Note: the PDK is modified. The flow below ran on IHP SG13G2 with a modified .lib file, in which the cells' delays, pin capacitances and power were randomly rescaled. The results are therefore not those of the original IHP SG13G2. The other PDK files (.lef, .gds, wire RC) are unchanged.

## src/rtl/power_pkg.sv

```systemverilog
// ----------------------------------------------------------------------------
// power_pkg
//   Shared definitions for the power mode sequencer.
//   - MODE_* : one-hot power modes at the default three-mode width.
//   - state_t: sequencer states (ST_IDLE, ST_DRAIN, ST_SETTLE).
// ----------------------------------------------------------------------------
package power_pkg;

    localparam int unsigned DEFAULT_NUM_MODES = 3;

    localparam logic [DEFAULT_NUM_MODES-1:0] MODE_TRAINING = 3'b001;
    localparam logic [DEFAULT_NUM_MODES-1:0] MODE_DUELING  = 3'b010;
    localparam logic [DEFAULT_NUM_MODES-1:0] MODE_BULKHEAD = 3'b100;

    typedef enum logic [1:0] {
        ST_IDLE   = 2'd0,
        ST_DRAIN  = 2'd1,
        ST_SETTLE = 2'd2
    } state_t;

endpackage : power_pkg

```

## src/rtl/power_mode_sequencer_if.sv

```systemverilog
// ----------------------------------------------------------------------------
// power_mode_sequencer_if
//   Request/response bundle between mode-selection logic (master) and the
//   power mode sequencer (slave).
//   master drives : req_valid, req_mode, force_off
//   slave drives  : req_ready, pow_out, busy, done, err
// ----------------------------------------------------------------------------
interface power_mode_sequencer_if #(
    parameter int NUM_MODES = 3
) ();

    logic                 req_valid;
    logic [NUM_MODES-1:0] req_mode;
    logic                 force_off;
    logic                 req_ready;
    logic [NUM_MODES-1:0] pow_out;
    logic                 busy;
    logic                 done;
    logic                 err;

    modport master (
        output req_valid, req_mode, force_off,
        input  req_ready, pow_out, busy, done, err
    );

    modport slave (
        input  req_valid, req_mode, force_off,
        output req_ready, pow_out, busy, done, err
    );

endinterface : power_mode_sequencer_if

```

## src/rtl/power_dwell_timer.sv

```systemverilog
// ----------------------------------------------------------------------------
// power_dwell_timer
//   Loadable down-counter timing both the all-off dwell and the settle period.
//   Counts down by one per enabled cycle and parks at zero (never wraps).
//   Ports:
//     clk, rst_n    : clock, asynchronous active-low reset
//     i_load        : load i_load_value (has priority over counting)
//     i_load_value  : value to load
//     i_en          : decrement enable
//     o_value       : current count
//     o_zero        : count is zero
// ----------------------------------------------------------------------------
module power_dwell_timer #(
    parameter int CNT_W = 3
) (
    input  logic             clk,
    input  logic             rst_n,
    input  logic             i_load,
    input  logic [CNT_W-1:0] i_load_value,
    input  logic             i_en,
    output logic [CNT_W-1:0] o_value,
    output logic             o_zero
);

    logic [CNT_W-1:0] r_cnt;

    // NOTE: sequential state is assigned with <= so every flop samples the
    // pre-edge values, independent of statement order.
    always_ff @(posedge clk or negedge rst_n) begin
        if (!rst_n) begin
            r_cnt <= '0;
        end else if (i_load) begin
            r_cnt <= i_load_value;
        end else if (i_en && (r_cnt != '0)) begin
            r_cnt <= r_cnt - CNT_W'(1);
        end
    end

    assign o_value = r_cnt;
    assign o_zero  = (r_cnt == '0);

endmodule : power_dwell_timer

```

## src/rtl/power_mode_sequencer.sv

```systemverilog
// ----------------------------------------------------------------------------
// power_mode_sequencer
//   Power-setting register for the table hardware. Holds a zero or one-hot
//   mode on pow_out, validates requests and switches break-before-make:
//   all-off for OFF_CYCLES, then the new mode, then SETTLE_CYCLES before
//   done pulses. force_off returns to all-off/IDLE at the next edge.
//   Ports:
//     clk  : system clock
//     rst  : asynchronous active-low reset
//     bus  : slave side of power_mode_sequencer_if
//            (req_valid/req_mode/force_off in; req_ready/pow_out/busy/done/err out)
// ----------------------------------------------------------------------------
module power_mode_sequencer
    import power_pkg::*;
#(
    parameter int NUM_MODES     = 3,
    parameter int OFF_CYCLES    = 4,
    parameter int SETTLE_CYCLES = 8
) (
    input  logic                   clk,
    input  logic                   rst,
    power_mode_sequencer_if.slave  bus
);

    localparam int MAX_CYCLES = (OFF_CYCLES > SETTLE_CYCLES) ? OFF_CYCLES : SETTLE_CYCLES;
    localparam int CNT_W      = $clog2(MAX_CYCLES + 1);

    localparam logic [CNT_W-1:0] OFF_LOAD    = CNT_W'(OFF_CYCLES - 1);
    localparam logic [CNT_W-1:0] SETTLE_LOAD = CNT_W'(SETTLE_CYCLES - 1);

    function automatic logic is_onehot(input logic [NUM_MODES-1:0] x);
        return (x != '0) && ((x & (x - NUM_MODES'(1))) == '0);
    endfunction

    state_t               r_state,  w_state_nxt;
    logic [NUM_MODES-1:0] r_pow,    w_pow_nxt;
    logic [NUM_MODES-1:0] r_target, w_target_nxt;
    logic                 r_done,   w_done_nxt;
    logic                 r_err,    w_err_nxt;

    logic                 w_load;
    logic [CNT_W-1:0]     w_load_value;
    logic [CNT_W-1:0]     w_cnt;
    logic                 w_cnt_zero;
    logic                 w_cnt_en;

    assign w_cnt_en = (r_state != ST_IDLE);

    power_dwell_timer #(
        .CNT_W (CNT_W)
    ) u_dwell_timer (
        .clk          (clk),
        .rst_n        (rst),
        .i_load       (w_load),
        .i_load_value (w_load_value),
        .i_en         (w_cnt_en),
        .o_value      (w_cnt),
        .o_zero       (w_cnt_zero)
    );

    always_ff @(posedge clk or negedge rst) begin
        if (!rst) begin
            r_state  <= ST_IDLE;
            r_pow    <= '0;
            r_target <= '0;
            r_done   <= 1'b0;
            r_err    <= 1'b0;
        end else begin
            r_state  <= w_state_nxt;
            r_pow    <= w_pow_nxt;
            r_target <= w_target_nxt;
            r_done   <= w_done_nxt;
            r_err    <= w_err_nxt;
        end
    end

    always_comb begin
        // NOTE: every next-value gets a default first so no path leaves a
        // signal unassigned and no latch is inferred.
        w_state_nxt  = r_state;
        w_pow_nxt    = r_pow;
        w_target_nxt = r_target;
        w_done_nxt   = 1'b0;
        w_err_nxt    = 1'b0;
        w_load       = 1'b0;
        w_load_value = '0;

        if (bus.force_off) begin
            // Override: drop everything, including any request this cycle.
            // Clearing the timer keeps the "counter is zero in IDLE" invariant.
            w_state_nxt  = ST_IDLE;
            w_pow_nxt    = '0;
            w_target_nxt = '0;
            w_load       = 1'b1;
        end else begin
            unique case (r_state)
                ST_IDLE: begin
                    if (bus.req_valid) begin
                        if (!is_onehot(bus.req_mode)) begin
                            w_err_nxt = 1'b1;
                        end else if (bus.req_mode == r_pow) begin
                            w_done_nxt = 1'b1;
                        end else if (r_pow == '0) begin
                            // Nothing live to break: drive immediately.
                            w_target_nxt = bus.req_mode;
                            w_pow_nxt    = bus.req_mode;
                            w_load       = 1'b1;
                            w_load_value = SETTLE_LOAD;
                            w_state_nxt  = ST_SETTLE;
                        end else begin
                            w_target_nxt = bus.req_mode;
                            w_pow_nxt    = '0;
                            w_load       = 1'b1;
                            w_load_value = OFF_LOAD;
                            w_state_nxt  = ST_DRAIN;
                        end
                    end
                end
                ST_DRAIN: begin
                    w_pow_nxt = '0;
                    if (w_cnt_zero) begin
                        w_pow_nxt    = r_target;
                        w_load       = 1'b1;
                        w_load_value = SETTLE_LOAD;
                        w_state_nxt  = ST_SETTLE;
                    end
                end
                ST_SETTLE: begin
                    w_pow_nxt = r_target;
                    if (w_cnt_zero) begin
                        w_done_nxt  = 1'b1;
                        w_state_nxt = ST_IDLE;
                    end
                end
                default: begin
                    w_state_nxt = ST_IDLE;
                    w_pow_nxt   = '0;
                end
            endcase
        end
    end

    assign bus.req_ready = (r_state == ST_IDLE);
    assign bus.busy      = (r_state != ST_IDLE);
    assign bus.pow_out   = r_pow;
    assign bus.done      = r_done;
    assign bus.err       = r_err;

    // Safety properties of the drive and the idle timer.
    a_pow_never_multihot : assert property (@(posedge clk) disable iff (!rst)
        (r_pow == '0) || is_onehot(r_pow));
    a_idle_timer_zero : assert property (@(posedge clk) disable iff (!rst)
        (r_state == ST_IDLE) |-> (w_cnt == '0));
    a_done_err_exclusive : assert property (@(posedge clk) disable iff (!rst)
        !(r_done && r_err));

endmodule : power_mode_sequencer
```

## src/flat_wrapper.sv

```systemverilog
// flat-port wrapper written by rule: the top's interface ports become plain ports
module power_mode_sequencer_flat import power_pkg::*;
#(
    parameter int NUM_MODES     = 3,
    parameter int OFF_CYCLES    = 4,
    parameter int SETTLE_CYCLES = 8
)
  (clk, rst, bus_req_valid, bus_req_mode, bus_force_off, bus_req_ready, bus_pow_out, bus_busy, bus_done, bus_err);
  power_mode_sequencer_if #(.NUM_MODES(NUM_MODES)) bus_i ();
  input  logic clk;
  input  logic rst;
  input wire logic [$bits(bus_i.req_valid)-1:0] bus_req_valid;
  input wire logic [$bits(bus_i.req_mode)-1:0] bus_req_mode;
  input wire logic [$bits(bus_i.force_off)-1:0] bus_force_off;
  output wire logic [$bits(bus_i.req_ready)-1:0] bus_req_ready;
  output wire logic [$bits(bus_i.pow_out)-1:0] bus_pow_out;
  output wire logic [$bits(bus_i.busy)-1:0] bus_busy;
  output wire logic [$bits(bus_i.done)-1:0] bus_done;
  output wire logic [$bits(bus_i.err)-1:0] bus_err;
  assign bus_i.req_valid = bus_req_valid;
  assign bus_i.req_mode = bus_req_mode;
  assign bus_i.force_off = bus_force_off;
  assign bus_req_ready = bus_i.req_ready;
  assign bus_pow_out = bus_i.pow_out;
  assign bus_busy = bus_i.busy;
  assign bus_done = bus_i.done;
  assign bus_err = bus_i.err;
  power_mode_sequencer #(.NUM_MODES(NUM_MODES), .OFF_CYCLES(OFF_CYCLES), .SETTLE_CYCLES(SETTLE_CYCLES)) u_core (.clk(clk), .rst(rst), .bus(bus_i));
endmodule
```

## config.mk

```make
export PLATFORM = ihp-sg13g2
export DESIGN_NAME = power_mode_sequencer_flat
export DESIGN_NICKNAME = d
export VERILOG_FILES = /design/src/rtl/power_pkg.sv /design/src/rtl/power_mode_sequencer_if.sv /design/src/rtl/power_dwell_timer.sv /design/src/rtl/power_mode_sequencer.sv /design/src/flat_wrapper.sv
export SDC_FILE = /design/constraint.sdc
export NUM_CORES = 1
export LEC_CHECK = 0
export BUFFER_PORTS_ARGS = -buffer_cell sg13g2_buf_2
export CAP_MARGIN = 20
export CORE_AREA = 22 22 85 88
export DETAILED_ROUTE_END_ITERATION = 10
export DIE_AREA = 0 0 107 110
export LIB_FILES = /design/modified/sg13g2_stdcell_typ_1p20V_25C.lib
export SLEW_MARGIN = 20
export SYNTH_ARGS = -nofsm -noshare
export SYNTH_HDL_FRONTEND = slang
export SYNTH_SLANG_ARGS = --single-unit
```

## constraint.sdc

```tcl
create_clock -name clk -period 0.8 [get_ports clk]
set_input_delay 0.12 -clock clk [delete_from_list [all_inputs] [get_ports clk]]
set_output_delay 0.12 -clock clk [all_outputs]
set_load 0.05 [all_outputs]
```

## ihp-sg13g2_excerpts/config.mk

```make
# From ihp-sg13g2/config.mk (excerpt)
# A value set with ?= is a default, which the design's own settings replace.
export DONT_USE_CELLS += \
sg13g2_lgcp_1 \
sg13g2_sighold \
sg13g2_slgcp_1 \
sg13g2_dfrbp_2
export IO_PLACER_V ?= Metal2
export IO_PLACER_H ?= Metal3
export CORE_MARGIN ?= 17.5
export PLACE_DENSITY ?= 0.65
export MIN_ROUTING_LAYER    ?= Metal2
export MAX_ROUTING_LAYER    ?= Metal5
```

## ihp-sg13g2_excerpts/tech.lef

```lef
# From ihp-sg13g2/lef/sg13g2_tech.lef (excerpt)
LAYER Metal1
  TYPE ROUTING ;
  DIRECTION HORIZONTAL ;
  PITCH 0.42 ;
  WIDTH 0.16 ;
END Metal1
LAYER Metal2
  TYPE ROUTING ;
  DIRECTION VERTICAL ;
  PITCH 0.48 ;
  WIDTH 0.20 ;
END Metal2
LAYER Metal3
  TYPE ROUTING ;
  DIRECTION HORIZONTAL ;
  PITCH 0.42 ;
  WIDTH 0.20 ;
END Metal3
LAYER Metal4
  TYPE ROUTING ;
  DIRECTION VERTICAL ;
  PITCH 0.48 ;
  WIDTH 0.20 ;
END Metal4
LAYER Metal5
  TYPE ROUTING ;
  DIRECTION HORIZONTAL ;
  PITCH 0.42 ;
  WIDTH 0.20 ;
END Metal5
# From ihp-sg13g2/lef/sg13g2_stdcell.lef (excerpt)
SITE CoreSite
  CLASS CORE ;
  SIZE 0.48 BY 3.78 ;
END CoreSite
```

## ihp-sg13g2_excerpts/setRC.tcl

```tcl
# From ihp-sg13g2/setRC.tcl (excerpt)
# Resistance in kohm and capacitance in pF, per um of wire. Final timing uses extracted values instead.
set_layer_rc -layer Metal2 -resistance 2.53519E-03 -capacitance 1.69121E-04
set_layer_rc -layer Metal3 -resistance 1.54329E-03 -capacitance 1.82832E-04
set_layer_rc -layer Metal4 -resistance 6.31424E-04 -capacitance 1.66454E-04
set_layer_rc -layer Metal5 -resistance 6.84051E-04 -capacitance 8.57431E-05
set_wire_rc -signal -resistance 2.07259E-03 -capacitance 1.73072E-04
set_wire_rc -clock -resistance 2.48603E-03 -capacitance 1.44812E-04
```

## ihp-sg13g2_excerpts/modified/cells.lib

```liberty
/* Modified .lib (not the original IHP SG13G2 values) */
/* Excerpt of the modified library that the flow read. It holds, for a selection of cell families,
   the type with the most total area after synthesis. It also covers part of the worst setup path
   after layout. Delay tables are given for some arcs of that path, cut to the rows and columns near
   its slews and loads. Further tables are examples, with their first few index points only.
   Everything else is left out. */
/* /design/modified/sg13g2_stdcell_typ_1p20V_25C.lib (modified) */
library (sg13g2_stdcell_typ_1p20V_25C) {
  delay_model : table_lookup;
  capacitive_load_unit (1,pf);
  leakage_power_unit : "1pW";
  time_unit : "1ns";
  voltage_unit : "1V";
  input_threshold_pct_fall : 50;
  input_threshold_pct_rise : 50;
  nom_voltage : 1.2;
  output_threshold_pct_fall : 50;
  output_threshold_pct_rise : 50;
  slew_lower_threshold_pct_fall : 20;
  slew_lower_threshold_pct_rise : 20;
  slew_upper_threshold_pct_fall : 80;
  slew_upper_threshold_pct_rise : 80;
  power_lut_template (POWER_7x7ds1) {
    variable_1 : input_transition_time;
    variable_2 : total_output_net_capacitance;
  }
  lu_table_template (TIMING_DELAY_7x7ds1) {
    variable_1 : input_net_transition;
    variable_2 : total_output_net_capacitance;
  }
  power_lut_template (passive_POWER_7x1ds1) {
    variable_1 : input_transition_time;
  }
  cell (sg13g2_a21oi_1) {
    area : 9.072;
    cell_leakage_power : 167.136;
    pin (Y) {
      direction : "output";
      function : "!((A1*A2)+B1)";
      timing () {
        related_pin : "A1";
        timing_sense : negative_unate;
        timing_type : combinational;
        cell_rise (TIMING_DELAY_7x7ds1) {
          index_1 ("0.0186, 0.0966, 0.174");
          index_2 ("0.001, 0.0234");
          values ( \
            "0.0379973, 0.144749", \
            "0.0588447, 0.171041", \
            "0.0702566, 0.193146" \
          );
        }
      }
    }
    pin (A1) {
      direction : "input";
      capacitance : 0.00304406;
    }
    pin (A2) {
      direction : "input";
      capacitance : 0.00307998;
    }
    pin (B1) {
      direction : "input";
      capacitance : 0.00290707;
    }
  }
  cell (sg13g2_and2_1) {
    area : 9.072;
    cell_leakage_power : 279.348;
    pin (X) {
      direction : "output";
      function : "(A*B)";
      timing () {
        related_pin : "A";
        timing_sense : positive_unate;
        timing_type : combinational;
        cell_rise (TIMING_DELAY_7x7ds1) {
          index_1 ("0.0186, 0.0966");
          index_2 ("0.001, 0.0234");
          values ( \
            "0.0464082, 0.0945574", \
            "0.068941, 0.117772" \
          );
        }
      }
    }
    pin (A) {
      direction : "input";
      capacitance : 0.00183064;
    }
    pin (B) {
      direction : "input";
      capacitance : 0.00182601;
    }
  }
  cell (sg13g2_buf_8) {
    area : 23.5872;
    cell_leakage_power : 1385.38;
    pin (X) {
      direction : "output";
      function : "A";
      timing () {
        related_pin : "A";
        timing_sense : positive_unate;
        timing_type : combinational;
        cell_rise (TIMING_DELAY_7x7ds1) {
          index_1 ("0.0186, 0.0966");
          index_2 ("0.001, 0.1872");
          values ( \
            "0.0469311, 0.108117", \
            "0.0786899, 0.140864" \
          );
        }
      }
    }
    pin (A) {
      direction : "input";
      capacitance : 0.00907973;
    }
  }
  cell (sg13g2_dfrbpq_1) {
    area : 48.9888;
    cell_leakage_power : 1107.82;
    pin (Q) {
      direction : "output";
      function : "IQ";
      timing () {
        related_pin : "CLK";
        timing_sense : non_unate;
        timing_type : rising_edge;
        cell_fall (TIMING_DELAY_7x7ds1) {
          index_1 ("0.0186, 0.0966");
          index_2 ("0.001, 0.0234");
          values ( \
            "0.0817711, 0.110833", \
            "0.101704, 0.130832" \
          );
        }
      }
    }
    pin (CLK) {
      direction : "input";
      capacitance : 0.00196647;
      internal_power () {
        rise_power (passive_POWER_7x1ds1) {
          index_1 ("0.0186, 0.0966, 0.174");
          values ( \
            "0.00563387, 0.00543685, 0.00545032" \
          );
        }
      }
    }
    pin (D) {
      direction : "input";
      capacitance : 0.00100793;
    }
    pin (RESET_B) {
      direction : "input";
      capacitance : 0.00361153;
    }
    ff (IQ,IQN) {
      clear : "RESET_B'";
      clocked_on : "CLK";
      next_state : "D";
    }
  }
  cell (sg13g2_inv_1) {
    area : 5.4432;
    cell_leakage_power : 88.2045;
    pin (Y) {
      direction : "output";
      function : "!(A)";
      timing () {
        related_pin : "A";
        timing_sense : negative_unate;
        timing_type : combinational;
        cell_rise (TIMING_DELAY_7x7ds1) {
          index_1 ("0.0186, 0.0966");
          index_2 ("0.001, 0.0234");
          values ( \
            "0.0203591, 0.0840479", \
            "0.0394351, 0.126105" \
          );
        }
      }
    }
    pin (A) {
      direction : "input";
      capacitance : 0.00212191;
    }
  }
  cell (sg13g2_mux2_1) {
    area : 18.144;
    cell_leakage_power : 332.558;
    pin (X) {
      direction : "output";
      function : "(!S*A0)+(S*A1)";
      timing () {
        related_pin : "A1";
        timing_sense : positive_unate;
        timing_type : combinational;
        cell_rise (TIMING_DELAY_7x7ds1) {
          index_1 ("0.0186, 0.0966");
          index_2 ("0.001, 0.0234");
          values ( \
            "0.0392079, 0.0780065", \
            "0.0566464, 0.0963121" \
          );
        }
      }
      internal_power () {
        related_pin : "S";
        rise_power (POWER_7x7ds1) {
          index_1 ("0.0186, 0.0966");
          index_2 ("0.001, 0.0234, 0.039");
          values ( \
            "0.00780602, 0.00813334, 0.00815699", \
            "0.00772747, 0.00803819, 0.00808841" \
          );
        }
      }
    }
    pin (A0) {
      direction : "input";
      capacitance : 0.0025303;
    }
    pin (A1) {
      direction : "input";
      capacitance : 0.002625;
    }
    pin (S) {
      direction : "input";
      capacitance : 0.00459578;
    }
  }
  cell (sg13g2_nand2b_1) {
    area : 9.072;
    cell_leakage_power : 218.651;
    pin (Y) {
      direction : "output";
      function : "!(!A_N*B)";
    }
    pin (A_N) {
      direction : "input";
      capacitance : 0.00215249;
    }
    pin (B) {
      direction : "input";
      capacitance : 0.00290436;
    }
  }
  cell (sg13g2_nand4_1) {
    area : 10.8864;
    pin (Y) {
      direction : "output";
      function : "!(A*B*C*D)";
      timing () {
        related_pin : "D";
        timing_sense : negative_unate;
        timing_type : combinational;
        cell_fall (TIMING_DELAY_7x7ds1) {
          index_1 ("0.0186, 0.0966, 0.174, 0.3294");
          index_2 ("0.001, 0.0234, 0.039");
          values ( \
            "0.0447964, 0.140881, 0.207057", \
            "0.0587488, 0.156592, 0.222963", \
            "0.06831, 0.169255, 0.235917", \
            "0.0823446, 0.191168, 0.259506" \
          );
        }
      }
    }
    pin (A) {
      direction : "input";
      capacitance : 0.00275619;
    }
    pin (B) {
      direction : "input";
      capacitance : 0.00288993;
    }
    pin (C) {
      direction : "input";
      capacitance : 0.00290791;
    }
    pin (D) {
      direction : "input";
      capacitance : 0.00287937;
    }
  }
  cell (sg13g2_nor2b_1) {
    area : 9.072;
    cell_leakage_power : 227.952;
    pin (Y) {
      direction : "output";
      function : "!(A+!B_N)";
      timing () {
        related_pin : "B_N";
        timing_sense : positive_unate;
        timing_type : combinational;
        cell_rise (TIMING_DELAY_7x7ds1) {
          index_1 ("0.0966, 0.174, 0.3294");
          index_2 ("0.001, 0.0234");
          values ( \
            "0.0590402, 0.132712", \
            "0.0711138, 0.144887", \
            "0.0882896, 0.162508" \
          );
        }
      }
    }
    pin (A) {
      direction : "input";
      capacitance : 0.00295271;
    }
    pin (B_N) {
      direction : "input";
      capacitance : 0.00228859;
    }
  }
  cell (sg13g2_nor3_1) {
    area : 9.072;
    pin (Y) {
      direction : "output";
      function : "!(A+B+C)";
      timing () {
        related_pin : "A";
        timing_sense : negative_unate;
        timing_type : combinational;
        cell_rise (TIMING_DELAY_7x7ds1) {
          index_1 ("0.0186, 0.0966");
          index_2 ("0.001, 0.0234");
          values ( \
            "0.0429893, 0.154337", \
            "0.0573104, 0.169671" \
          );
        }
      }
    }
    pin (A) {
      direction : "input";
      capacitance : 0.00304109;
    }
    pin (B) {
      direction : "input";
      capacitance : 0.00305248;
    }
    pin (C) {
      direction : "input";
      capacitance : 0.00292775;
    }
  }
  cell (sg13g2_o21ai_1) {
    area : 9.072;
    cell_leakage_power : 288.739;
    pin (Y) {
      direction : "output";
      function : "!((A1+A2)*B1)";
      timing () {
        related_pin : "A2";
        timing_sense : negative_unate;
        timing_type : combinational;
        cell_rise (TIMING_DELAY_7x7ds1) {
          index_1 ("0.0966, 0.174");
          index_2 ("0.001, 0.0234, 0.039");
          values ( \
            "0.0465856, 0.133556, 0.190649", \
            "0.0575273, 0.152001, 0.209327" \
          );
        }
      }
      internal_power () {
        related_pin : "B1";
        rise_power (POWER_7x7ds1) {
          index_1 ("0.0186, 0.0966");
          index_2 ("0.001, 0.0234");
          values ( \
            "0.0012083, 0.00157471", \
            "0.00109887, 0.00140631" \
          );
        }
      }
    }
    pin (A1) {
      direction : "input";
      capacitance : 0.00256238;
    }
    pin (A2) {
      direction : "input";
      capacitance : 0.00253886;
    }
    pin (B1) {
      direction : "input";
      capacitance : 0.00243932;
    }
  }
  cell (sg13g2_or3_1) {
    area : 12.7008;
    cell_leakage_power : 207.269;
    pin (X) {
      direction : "output";
      function : "(A+B+C)";
      timing () {
        related_pin : "A";
        timing_sense : positive_unate;
        timing_type : combinational;
        cell_rise (TIMING_DELAY_7x7ds1) {
          index_1 ("0.0186, 0.0966, 0.174");
          index_2 ("0.001, 0.0234");
          values ( \
            "0.0348605, 0.0713864", \
            "0.0569387, 0.0936776", \
            "0.0719491, 0.109278" \
          );
        }
      }
    }
    pin (A) {
      direction : "input";
      capacitance : 0.00256829;
    }
    pin (B) {
      direction : "input";
      capacitance : 0.00250235;
    }
    pin (C) {
      direction : "input";
      capacitance : 0.00237905;
    }
  }
  cell (sg13g2_xnor2_1) {
    area : 14.5152;
    cell_leakage_power : 350.581;
    pin (Y) {
      direction : "output";
      function : "!(A^B)";
      timing () {
        related_pin : "A";
        timing_sense : non_unate;
        timing_type : combinational;
        cell_rise (TIMING_DELAY_7x7ds1) {
          index_1 ("0.0186, 0.0966");
          index_2 ("0.001, 0.0234, 0.039");
          values ( \
            "0.0375333, 0.128626, 0.190679", \
            "0.0565371, 0.150822, 0.213127" \
          );
        }
      }
    }
    pin (A) {
      direction : "input";
      capacitance : 0.00511583;
    }
    pin (B) {
      direction : "input";
      capacitance : 0.00463036;
    }
  }
}
```

Results with the modified .lib:
* After elaboration in Yosys (flattened, before gate mapping) *
Index checks and enable logic that the tools add are counted.

operators by class
  add/sub/neg operators = 2
  $mul = 0
  divide/modulo/power cells = 0
  magnitude comparators = 0
  equality and inequality tests = 9
  shift-type cells = 0
  mux-type cells = 44
  bitwise gates (word level) = 1
  reduce and logical (&&, ||, !) cells = 16

operator list
  kind                                                   number
  two-way mux 3 bit                                      13
  two-way mux 4 bit                                      6
  two-way mux 2 bit                                      7
  two-way mux 1 bit                                      13
  inequality test 3 bit, second input constant           4
  nonzero test 2 bit                                     5
  case mux 3 bit (3 select lines)                        1
  case mux 4 bit (2 select lines)                        1
  logical NOT 3 bit                                      2
  case mux 2 bit (3 select lines)                        1
  AND reduction 5 bit                                    1
  logical NOT 4 bit                                      1
  case mux 1 bit (2 select lines)                        2
  AND reduction 4 bit                                    1
  nonzero test 4 bit                                     1
  subtractor 4 x 1 -> 4 bit, second input constant       1
  AND 3 bit                                              1
  equality test 3 bit                                    1
  inequality test 3 x 2 -> 1 bit, second input constant  1
  AND reduction 3 bit                                    1
  nonzero test 3 bit                                     1
  subtractor 3 x 1 -> 3 bit, second input constant       1
  equality test 2 x 1 -> 1 bit, second input constant    1
  equality test 2 bit, second input constant             1
  other kinds (3)                                        4

word-level totals
  bits in registers = 14
  latch bits = 0
  RAM bits = 0
  bits in read-only memories = 0
  input bits = 7
  memories = 0

* Depth between registers and ports, before layout *
  word-level depth = 9
  depth in mapped cells = 7
  depth with buffers taken out = 5

* By module *
From an unflattened synthesis, not the netlist that was laid out.

second synthesis, totals
  cells, all modules = 96
  area, all modules = 1516.8 µm²

modules (own cells, without submodules)
  module                times used  cells an instance  area each (µm²)
  power_mode_sequencer  1           72                 1115.9
  power_dwell_timer     1           24                 400.9

* Worst setup path before layout *
Ideal clock, no wire load.

  path type = reg-to-reg
  start = register u_core.r_state[0]
  end = register u_core.r_target[0]
  library setup time = 0.060 ns
  data arrival time = 0.595 ns
  required time = 0.740 ns
  slack = 0.144 ns
  stages on the path, launching flop included = 8
  path buffers = 2
  cells stage by stage = dfrbpq_1 buf_8 or2_2 inv_4 nand4_1 buf_4 mux2_1 and2_1

between the ends
  word-level cells in the longest chain between the ends = 3

RTL lines
  item                                  RTL line                    RTL
  from (decl)                           power_mode_sequencer.sv:35  state_t r_state, w_state_nxt;
  from (signal assigned)                power_mode_sequencer.sv:69  r_state <= w_state_nxt;
  logical NOT 2 bit                     -
  via bus_req_ready                     flat_wrapper.sv:15          output wire logic [$bits(bus_i.req_ready)-1:0] bus_req_ready;
  nonzero test 2 bit (no source line)   -
  AND reduction 4 bit (no source line)  -
  to (signal assigned)                  power_mode_sequencer.sv:71  r_target <= w_target_nxt;
  to (decl)                             power_mode_sequencer.sv:37  logic [NUM_MODES-1:0] r_target, w_target_nxt;

The timed path passes the listed nets, and every way through them passes these cells.
A chain may end at the register's enable or synchronous reset.

* Worst setup path in the final report *
  start = register u_core.u_dwell_timer.r_cnt[0] (netlist: u_core.u_dwell_timer.o_value[0])
  end = register u_core.r_pow[0] (netlist: u_core.bus.pow_out[0])

between the ends
  word-level cells in the longest chain between the ends = 4

RTL lines
  item                             RTL line                     RTL
  from (decl)                      power_dwell_timer.sv:25      logic [CNT_W-1:0] r_cnt;
  from (signal assigned)           power_dwell_timer.sv:33      r_cnt <= i_load_value;
  from (signal assigned)           power_dwell_timer.sv:35      r_cnt <= r_cnt - CNT_W'(1);
  logical NOT 4 bit                power_dwell_timer.sv:40      assign o_zero = (r_cnt == '0);
  two-way mux 3 bit                power_mode_sequencer.sv:121  if (w_cnt_zero) begin
  case mux 3 bit (3 select lines)  power_mode_sequencer.sv:96   unique case (r_state)
  two-way mux 3 bit                power_mode_sequencer.sv:88   if (bus.force_off) begin
  to (signal assigned)             power_mode_sequencer.sv:70   r_pow <= w_pow_nxt;
  to (decl)                        power_mode_sequencer.sv:36   logic [NUM_MODES-1:0] r_pow, w_pow_nxt;

No other way between the ends.

* The excerpt's cells in the synthesized netlist *
instances and area
  cell type         number  area (µm²)
  dfrbpq_1          14      685.8
  mux2_1            7       127.0
  o21ai_1           8       72.6
  a21oi_1           6       54.4
  nor2b_1           6       54.4
  nand2b_1          5       45.4
  xnor2_1           3       43.5
  inv_1             7       38.1
  nor3_1            4       36.3
  nand4_1           3       32.7
  and2_1            3       27.2
  buf_8             1       23.6
  or3_1             1       12.7
  other types (15)  26      275.7
  total             94      1529.4

* Slew, load and delay along the final worst setup path *
With extracted wires. A load is pins plus wire; the timer also models wire resistance, so a delay can differ from the table's value at that load.

start of the path
  path type = reg-to-reg
  launch clock arrival = 0.1331 ns

arcs
  cell type  arc       transitions   input wire delay (ns)  input transition (ns)  load capacitance (pF)  arc delay (ns)
  dfrbpq_1   CLK -> Q  rise -> fall  0.0000                 0.0530                 0.0227                 0.1185
  nor3_1     A -> Y    fall -> rise  0.0003                 0.0407                 0.0160                 0.1215
  nor2b_1    B_N -> Y  rise -> rise  0.0002                 0.1278                 0.0220                 0.1329
  nand4_1    D -> Y    rise -> fall  0.0002                 0.1089                 0.0189                 0.1388
  o21ai_1    A2 -> Y   fall -> rise  0.0003                 0.1303                 0.0042                 0.0644
  mux2_1     A1 -> X   rise -> rise  0.0000                 0.0490                 0.0016                 0.0471

end of the path
  data arrival time = 0.7573 ns
  required time = 0.8774 ns
  slack = 0.1201 ns

Results with the modified .lib:
==> metrics <==
area leader, netlist=dfrbpq_1; antenna violations before repair=0; max_slew headroom=0.910; worst path arrival time=760 ps; CTS buffer count=3; Clock Skew=0.727 ps; vias in the first global route=712; cell with the most instances after synthesis=dfrbpq_1; # Taps=0; Buffers on Ports=13; post_cts resized=0; Critical Path RT=880 ps; maxcap violations=0; Leakage=358 nW; Post-synth top cells=dfrbpq_1, o21ai_1, inv_1, mux2_1; Post-CTS Setup Bufs=0; CTS hold repair buffers=0; largest net degree at the start of global routing=9; Detail Route Antenna Nets=0; GRT overflow=0; core box area=0.00404 mm2; Syn Nets=101; Max Root-Sink Buffers=2; CTS root buffer=buf_2; Fin Setup TNS=0 ps; max-fanout violation count=0; mean post-synth cell area=16.3 um2; RePlAce Congestion=0.453; status=finished clean; die height=110 um; Antenna diodes=0; Mapped Cells=94; Tmin final=680 ps; Final period util=0.850; sequential area share after synthesis=0.448; CTS tree=done; unrepaired setup endpoints after global routing=false; H-tree depth=1; Worst-Margin Slew=227 ps; reg2reg setup slack=120 ps; fill count=261; Starting DRT DRC Count=51; CP Launch Type=flip-flop; critical path class=flip-flop to flip-flop; VDD IR max=0.00421 V; Cell variety after synth=28; pwr dens=947 mW/mm2; Primary FF master, synth=dfrbpq_1; All-Layer GR Usage=0.0341; Worst-path clk slew=50 ps; CTS sink cnt=14; initial core utilization=0.379; cell count after placement=109; dominant cells by area after synthesis=dfrbpq_1, mux2_1, o21ai_1; DP HPWL=2100 um; I/O pin count=14; non-filler cells, final=112; Worst-Skew Late Latency=130 ps; Slew Limit Fails=0; share of cells above drive strength 1=0.179; worst min-delay path class=input pin to flip-flop; final setup vio count=0; detailed-route via count=700; Via density=6.25; synthesized area=0.00153 mm2; Setup crit end kind=flip-flop; DRT Wirelength=2690 um; drt wl/cell=24.1 um; area grow syn2layout=8.90%; Final #Nets=121; post-synth top area share=0.448; Rows=17; synth warn=1; peak fanout along the critical path=5; final hold vios=0; max frequency=1470 MHz; width of the chip=107 um; post-synthesis sequential element count=14; drt first pass iters=4; die area=0.0118 mm2; first-pass GRT wire length=4380 um; # DRC=0
placed cells by master, fill, tap and decap left out, types with 2 or more instances in the layout:
master / n
buf_2: 16
dfrbpq_1: 14
o21ai_1: 8
inv_1: 7
mux2_1: 7
nor2b_1: 6
a21oi_1: 6
nand2b_1: 5
nand2_1: 5
buf_1: 5
nor3_1: 4
nand3_1: 4
xnor2_1: 3
nand4_1: 3
a22oi_1: 3
and2_1: 3
xor2_1: 2
nor2_1: 2
cell families after synthesis:
| logic type | Yosys count | synth area share |
|---|---|---|
| and+or+nand+nor | 38 | 0.233 |
| AOI/OAI and AO/OA | 18 | 0.114 |
| DFF | 14 | 0.448 |
| buffers and inverters | 11 | 0.0617 |
| muxes | 8 | 0.0961 |
| xor gates and xnor gates | 5 | 0.0475 |
worst max-delay path: stages (launching register included):
cell and delay [ps]:
dfrbpq_1 120, nor3_1 120, nor2b_1 130, nand4_1 140, o21ai_1 60, mux2_1 50
layout make-up:
class,count,area (um2),share of cell area
multi-input cells,69,749,0.450
clock buffers,3,27.2,0.0163
repair buffers,18,154,0.0926
flip-flops and latches,14,686,0.412
inverters,8,49.0,0.0294
per-stage QoR:
stage	worst slack, ps	hold slack [ps]	util	cell area [um2]	total power, mW
6_report	120	91.7	0.412	1670	1.58
2_1_floorplan	144	152	-	1530	1.22
4_1_cts	128	81.8	0.412	1670	1.60
3_5_place_dp	82.8	172	0.405	1640	1.42
3_3_place_gp	106	167	0.405	1640	1.41
5_1_grt	62.2	81.5	0.412	1670	1.70
sequential cells by signal, indices dropped and copies added (netlist names):
| name | count |
|---|---|
| u_core.u_dwell_timer.o_value | 4 |
| u_core.bus.err | 1 |
| u_core.bus.pow_out | 3 |
| u_core.r_target | 3 |
| u_core.r_state | 2 |
| u_core.bus.done | 1 |
where the power goes:
part	switching [mW]	total (mW)	internal [mW]
Sequential	0.0824	0.661	0.578
Clock	0.113	0.171	0.0578
Combinational	0.485	0.747	0.262
Total	0.680	1.58	0.898
metal layers:
layer | vias to the layer above | track usage | wire length [um]
Metal5 | - | 0 | 0
Metal4 | 0 | 0 | 47
Metal3 | 13 | 0.0446 | 1070
Metal2 | 313 | 0.0980 | 1580
Metal1 | 374 | - | -
worst paths after layout:
| path | start | endpoint | cells after the start |
|---|---|---|---|
| max | u_core.u_dwell_timer.o_value[0] | u_core.bus.pow_out[0] | 5 |
| min | bus_force_off | u_core.u_dwell_timer.o_value[1] | 2 |
| max reg2reg | u_core.u_dwell_timer.o_value[0] | u_core.bus.pow_out[0] | 5 |
| min reg2reg | u_core.u_dwell_timer.o_value[3] | u_core.u_dwell_timer.o_value[3] | 1 |
| max in group asynchronous | rst | u_core.bus.done | 2 |
| min in group asynchronous | rst | u_core.bus.pow_out[1] | 1 |
No activity file was read; power rests on OpenSTA's default activity.
